## src/rtl/dmem_arbiter.sv

```systemverilog
// Two-port arbiter in front of cpu_mem's data port: port 0 is the cpu, port 1 the debug/loader master.
// One transaction in flight at a time, round-robin on ties, fixed read latency RD_LAT.
`timescale 1ns/1ps

package dmem_arbiter_pkg;

  typedef enum logic [2:0] {
    MEM_DT_BYTE  = 3'd0,
    MEM_DT_HALF  = 3'd1,
    MEM_DT_WORD  = 3'd2,
    MEM_DT_UBYTE = 3'd4,
    MEM_DT_UHALF = 3'd5
  } mem_dt_e;

  typedef enum logic [3:0] {
    ENONE     = 4'd0,
    EMISALIGN = 4'd1,
    EBADADDR  = 4'd2
  } errno_e;

endpackage

// Handshake: a requester raises reqN with we/addr/wd/dt stable and holds them
// until the one-cycle gntN pulse; the result arrives later as a one-cycle
// rvalidN pulse, with rdN/errN valid during it and held until the next
// completion for that port. There is no backpressure on the response side.
module dmem_arbiter
  import dmem_arbiter_pkg::*;
#(
  parameter int RD_LAT = 1
) (
  input  logic        clk,
  input  logic        rst,
  input  logic        req0,
  input  logic        req1,
  input  logic        we0,
  input  logic        we1,
  input  logic [31:0] addr0,
  input  logic [31:0] addr1,
  input  logic [31:0] wd0,
  input  logic [31:0] wd1,
  input  mem_dt_e     dt0,
  input  mem_dt_e     dt1,
  output logic        gnt0,
  output logic        gnt1,
  output logic        rvalid0,
  output logic        rvalid1,
  output logic [31:0] rd0,
  output logic [31:0] rd1,
  output errno_e      err0,
  output errno_e      err1,
  output logic [31:0] mem_addr,
  output logic [31:0] mem_wd,
  output logic        mem_we,
  output mem_dt_e     mem_dt,
  input  logic [31:0] mem_rd,
  input  errno_e      mem_err,
  output logic [1:0]  dbg_state
);

  localparam logic [1:0] S_IDLE   = 2'd0;
  localparam logic [1:0] S_ACCESS = 2'd1;
  localparam logic [1:0] S_WAIT   = 2'd2;
  localparam logic [1:0] S_RESP   = 2'd3;

  localparam logic [2:0] LAT = RD_LAT[2:0];

  logic [1:0]  state;
  logic        owner;
  logic        last_owner;
  logic        lat_we;
  logic [31:0] lat_addr;
  logic [31:0] lat_wd;
  mem_dt_e     lat_dt;
  logic [2:0]  cnt;
  logic        pick;
  logic [31:0] cap_rd;

  // On a tie the port that did not complete the previous transaction wins.
  always_comb begin
    pick = req1;
    if (req0 && req1) begin
      pick = ~last_owner;
    end
  end

  assign cap_rd    = lat_we ? 32'd0 : mem_rd;
  assign dbg_state = state;

  always_ff @(posedge clk or negedge rst) begin
    if (!rst) begin
      state      <= S_IDLE;
      owner      <= 1'b0;
      last_owner <= 1'b1;
      lat_we     <= 1'b0;
      lat_addr   <= 32'd0;
      lat_wd     <= 32'd0;
      lat_dt     <= MEM_DT_WORD;
      cnt        <= 3'd0;
      rd0        <= 32'd0;
      rd1        <= 32'd0;
      err0       <= ENONE;
      err1       <= ENONE;
    end else begin
      case (state)
        S_IDLE: begin
          if (req0 || req1) begin
            owner    <= pick;
            lat_we   <= pick ? we1   : we0;
            lat_addr <= pick ? addr1 : addr0;
            lat_wd   <= pick ? wd1   : wd0;
            lat_dt   <= pick ? dt1   : dt0;
            state    <= S_ACCESS;
          end
        end
        S_ACCESS: begin
          cnt   <= LAT;
          state <= S_WAIT;
        end
        S_WAIT: begin
          cnt <= cnt - 3'd1;
          // cnt==1 means this edge is the one where the count reaches zero.
          if (cnt == 3'd1) begin
            if (owner) begin
              rd1  <= cap_rd;
              err1 <= mem_err;
            end else begin
              rd0  <= cap_rd;
              err0 <= mem_err;
            end
            last_owner <= owner;
            state      <= S_RESP;
          end
        end
        S_RESP: begin
          state <= S_IDLE;
        end
        default: begin
          state <= S_IDLE;
        end
      endcase
    end
  end

  // Outputs decode from state only, so an asynchronous reset idles them at once.
  always_comb begin
    gnt0     = 1'b0;
    gnt1     = 1'b0;
    rvalid0  = 1'b0;
    rvalid1  = 1'b0;
    mem_addr = 32'd0;
    mem_wd   = 32'd0;
    mem_we   = 1'b0;
    mem_dt   = MEM_DT_WORD;
    case (state)
      S_ACCESS: begin
        gnt0     = ~owner;
        gnt1     = owner;
        mem_addr = lat_addr;
        mem_wd   = lat_wd;
        mem_we   = lat_we;
        mem_dt   = lat_dt;
      end
      S_WAIT: begin
        mem_addr = lat_addr;
        mem_wd   = lat_wd;
        mem_dt   = lat_dt;
      end
      S_RESP: begin
        rvalid0 = ~owner;
        rvalid1 = owner;
      end
      default: begin
        gnt0 = 1'b0;
      end
    endcase
  end

endmodule

```

## config.mk

```make
export PLATFORM = asap7
export DESIGN_NAME = dmem_arbiter
export DESIGN_NICKNAME = d
export VERILOG_FILES = /design/src/rtl/dmem_arbiter.sv
export SDC_FILE = /design/constraint.sdc
export NUM_CORES = 1
export LEC_CHECK = 0
export BUFFER_PORTS_ARGS = -buffer_cell BUFx3_ASAP7_75t_R
export CAP_MARGIN = 15
export CORE_UTILIZATION = 33
export CORNER = BC
export CTS_CLUSTER_DIAMETER = 30
export DETAILED_ROUTE_END_ITERATION = 12
export GPL_ROUTABILITY_DRIVEN = 0
export PLACE_DENSITY_LB_ADDON = 0.3
export SYNTH_ARGS = -nofsm -noshare
export SYNTH_HDL_FRONTEND = slang
export SYNTH_SLANG_ARGS = --single-unit
```

## constraint.sdc

```tcl
# times in ps, capacitances in fF
create_clock -name clk -period 610 [get_ports clk]
set_input_delay 183 -clock clk [delete_from_list [all_inputs] [get_ports clk]]
set_output_delay 183 -clock clk [all_outputs]
set_load 5 [all_outputs]
```

==> reports/metrics.csv <==
stage,metric,value,unit
outcome,status,finished clean,
cts,clock_tree.root_cell,BUFx4_ASAP7_75t_R,
floorplanning,design.portCount,322,
cts,clk_pin_slew,12,ps
cts,post_cts_setup_buffers,0,
floorplanning,initial_core_util,33.7,%
synth,synth_warn,1,
global_routing,pin_count_of_the_biggest_net_entering_global_routing,67,
final_layout,fin_nets,1350,
timing,setup_violations,0,
global_routing,grt_pass1_wl,4420,microns
route,finalWirelength,2940,microns
timing,slew_viols_final,0,
final_layout,diodes,0,
timing,fin_crit_sh,83.9,%
route,detail_route.vias_per_cell,6.59,
global_routing,grt_usage,8.51,%
cts,cts.path.max_buffers,2,
floorplanning,rows,67,
route,routedWlPerCell,2.22,microns
timing,rsz0062_at_grt,false,
final_layout,fill_cells,1728,
pwr,leakage,74.3,nW
route,drt-pass1-iter-count,3,
synth,synthesis.instances,735,
timing,hold_viol_final,0,
route,drtIter0Drc,191,
synth,post_synth.cell_area_avg,0.152,sq um
synth,synth_cell_types,25,
timing,setup-tns-final,0,ps
cts,worstSkewPairLatency,63,ps
run,cap_viol_max_count,0,
floorplanning,fp.dieArea,417,sq um
floorplanning,design.core.area,332,sq um
pwr,cellPowerDensity,16800,nW/um^2
cts,cts_made_buffers,17,
timing,tightest_slew,261,ps
route,dr_total_vias,8707,
setup_path,critical_path.endpoint_type,primary output,
cts,cts_repair_resized_insts,0,
synth,postSynthRegisterBits,147,
cts,cts.htree.levels,4,
floorplanning,die_height,20.4,microns
floorplanning,die_x_extent,20.4,microns
final_layout,layout.cells.most_common_list,"327 x BUFx3_ASAP7_75t_R, 147 x DFFASRHQNx1_ASAP7_75t_R, 147 x TIEHIx1_ASAP7_75t_R, 79 x INVx1_ASAP7_75t_R",
final_layout,layout-area-overhead-vs-synth,36.1,%
final_layout,mostFrequentLayoutCell,BUFx3_ASAP7_75t_R,
final_layout,fraction_of_layout_instances_using_a_drive_strength_above_1,38.2,%
synth,synth_sequential_area_ratio,49.8,%
setup_path,wp_data_arrival,329,ps
setup_path,path_class,reg -> out,
pwr,ir_worst_vdd,3.69,mV
setup_path,required,427,ps
placed_design,detailed_place_hpwl,2160,microns
global_routing,number_of_global_route_vias_before_repair,8081,
synth,postSynth.topFlopCell,DFFASRHQNx1_ASAP7_75t_R,
synth,async_flop_share,100,%
cts,total_number_of_clock_tree_sinks,147,
setup_path,timing.critical_path.from_type,flop,
hold_path,hold_path_class,reg -> reg,
synth,synth_area,112,sq um
timing,f_max,1950,MHz
pwr,total_power,0.00256,W
cts,tritoncts,done,
cts,cts_hold_repair.buffers,0,
timing,post-route-min-period,512,ps
route,antenna_left,0,
global_routing,globalRoute.totalOverflow,0,
placed_design,portBuffers,321,
timing,final.setup_skew,3.87,ps
timing,max-slew-margin-rel,18.3,%
setup_path,path_max_fanout,46,
route,remaining_drc_errors,0,
[power by group]
part	switching, W	internal (W)
Sequential	0.000127	0.000582
Combinational	0.000898	0.000597
Clock	0.000172	0.000182
Total	0.00120	0.00136
[synthesized netlist by cell type, types with 14 or more instances]
library cell,count,area [sq um]
NAND2x1_ASAP7_75t_R,71,6.21
NOR2x1_ASAP7_75t_R,67,5.86
BUFx3_ASAP7_75t_R,14,1.22
AO21x2_ASAP7_75t_R,64,6.53
AOI22x1_ASAP7_75t_R,68,9.91
AOI21x1_ASAP7_75t_R,69,8.05
BUFx6f_ASAP7_75t_R,17,2.48
BUFx2_ASAP7_75t_R,25,1.82
DFFASRHQNx1_ASAP7_75t_R,147,55.7
INVx1_ASAP7_75t_R,79,3.46
AND3x1_ASAP7_75t_R,70,6.12
AO21x1_ASAP7_75t_R,14,1.22
[stage by stage]
step | setup WS (ps) | area [sq um] | instances | utilization, % | hold WS (ps)
floorplan | 270 | 118 | 881 | - | 38.6
global placement | 185 | 146 | 1289 | 43.9 | 39.5
detailed placement | 183 | 146 | 1289 | 43.9 | 39.8
CTS | 115 | 152 | 1321 | 45.9 | 40.0
global route | 90.7 | 152 | 1321 | 45.9 | 40.8
finish | 98.3 | 152 | 1321 | 45.9 | 39.8
[state kept, by name (all words and copies together) (netlist names)]
name and cells:
lat_addr 32, lat_we 1, err1 4, owner 1
dbg_state 2, cnt 3, lat_wd 32, rd1 32
lat_dt 3, rd0 32, last_owner 1, err0 4
[path summary, 6_finish.rpt]
kind	from	end	slack, ps	cells after the start
setup / recovery	dbg_state[0]	mem_addr[31]	98	4
hold / removal	lat_wd[30]	lat_wd[30]	40	1
setup reg to reg	dbg_state[1]	lat_wd[4]	326	5
hold reg to reg	lat_wd[30]	lat_wd[30]	40	1
max in group asynchronous	rst	lat_wd[28]	353	2
min in group asynchronous	rst	rd1[23]	139	1
[critical path, cell delays in order, from the launching register on]
cell                     delay, ps
DFFASRHQNx1_ASAP7_75t_R         72
XNOR2x2_ASAP7_75t_R             62
BUFx6f_ASAP7_75t_R              33
NOR2x1_ASAP7_75t_R              19
BUFx3_ASAP7_75t_R               22
[final cells by class]
type	count	area (sq um)	area share [%]
Multi-Input combinational cell	447	46.9	30.8
Clock buffer	19	3.62	2.37
Sequential cell	147	55.7	36.6
Clock inverter	13	2.87	1.88
Timing Repair Buffer	332	29.3	19.2
Tap cell	134	3.91	2.56
Tie cell	147	6.43	4.22
Inverter	82	3.63	2.38
[metal layers]
layer | GRT usage [%] | up-vias | routed length [microns]
M4 | 5.35 | 156 | 450
M6 | 0 | 0 | 0
M3 | 13.9 | 636 | 1200
M7 | 0 | - | 0
M5 | 3.59 | 0 | 184
M2 | 19.8 | 4739 | 1110
M1 | - | 3176 | -
[cell families (layout without fill, tap and decap cells)]
logic type / count (synthesis) / count (layout) / share of synthesized area (%)
AO/OA/AOI/OAI: 218 / 218 / 23.3
XOR/XNOR: 2 / 2 / 0.286
buffers and inverters: 140 / 446 / 8.38
flip-flops: 147 / 147 / 49.8
other: 1 / 147 / 0.0391
AND/OR/NAND/NOR: 227 / 227 / 18.3
Note: power is estimated with default switching activity, not from simulation.
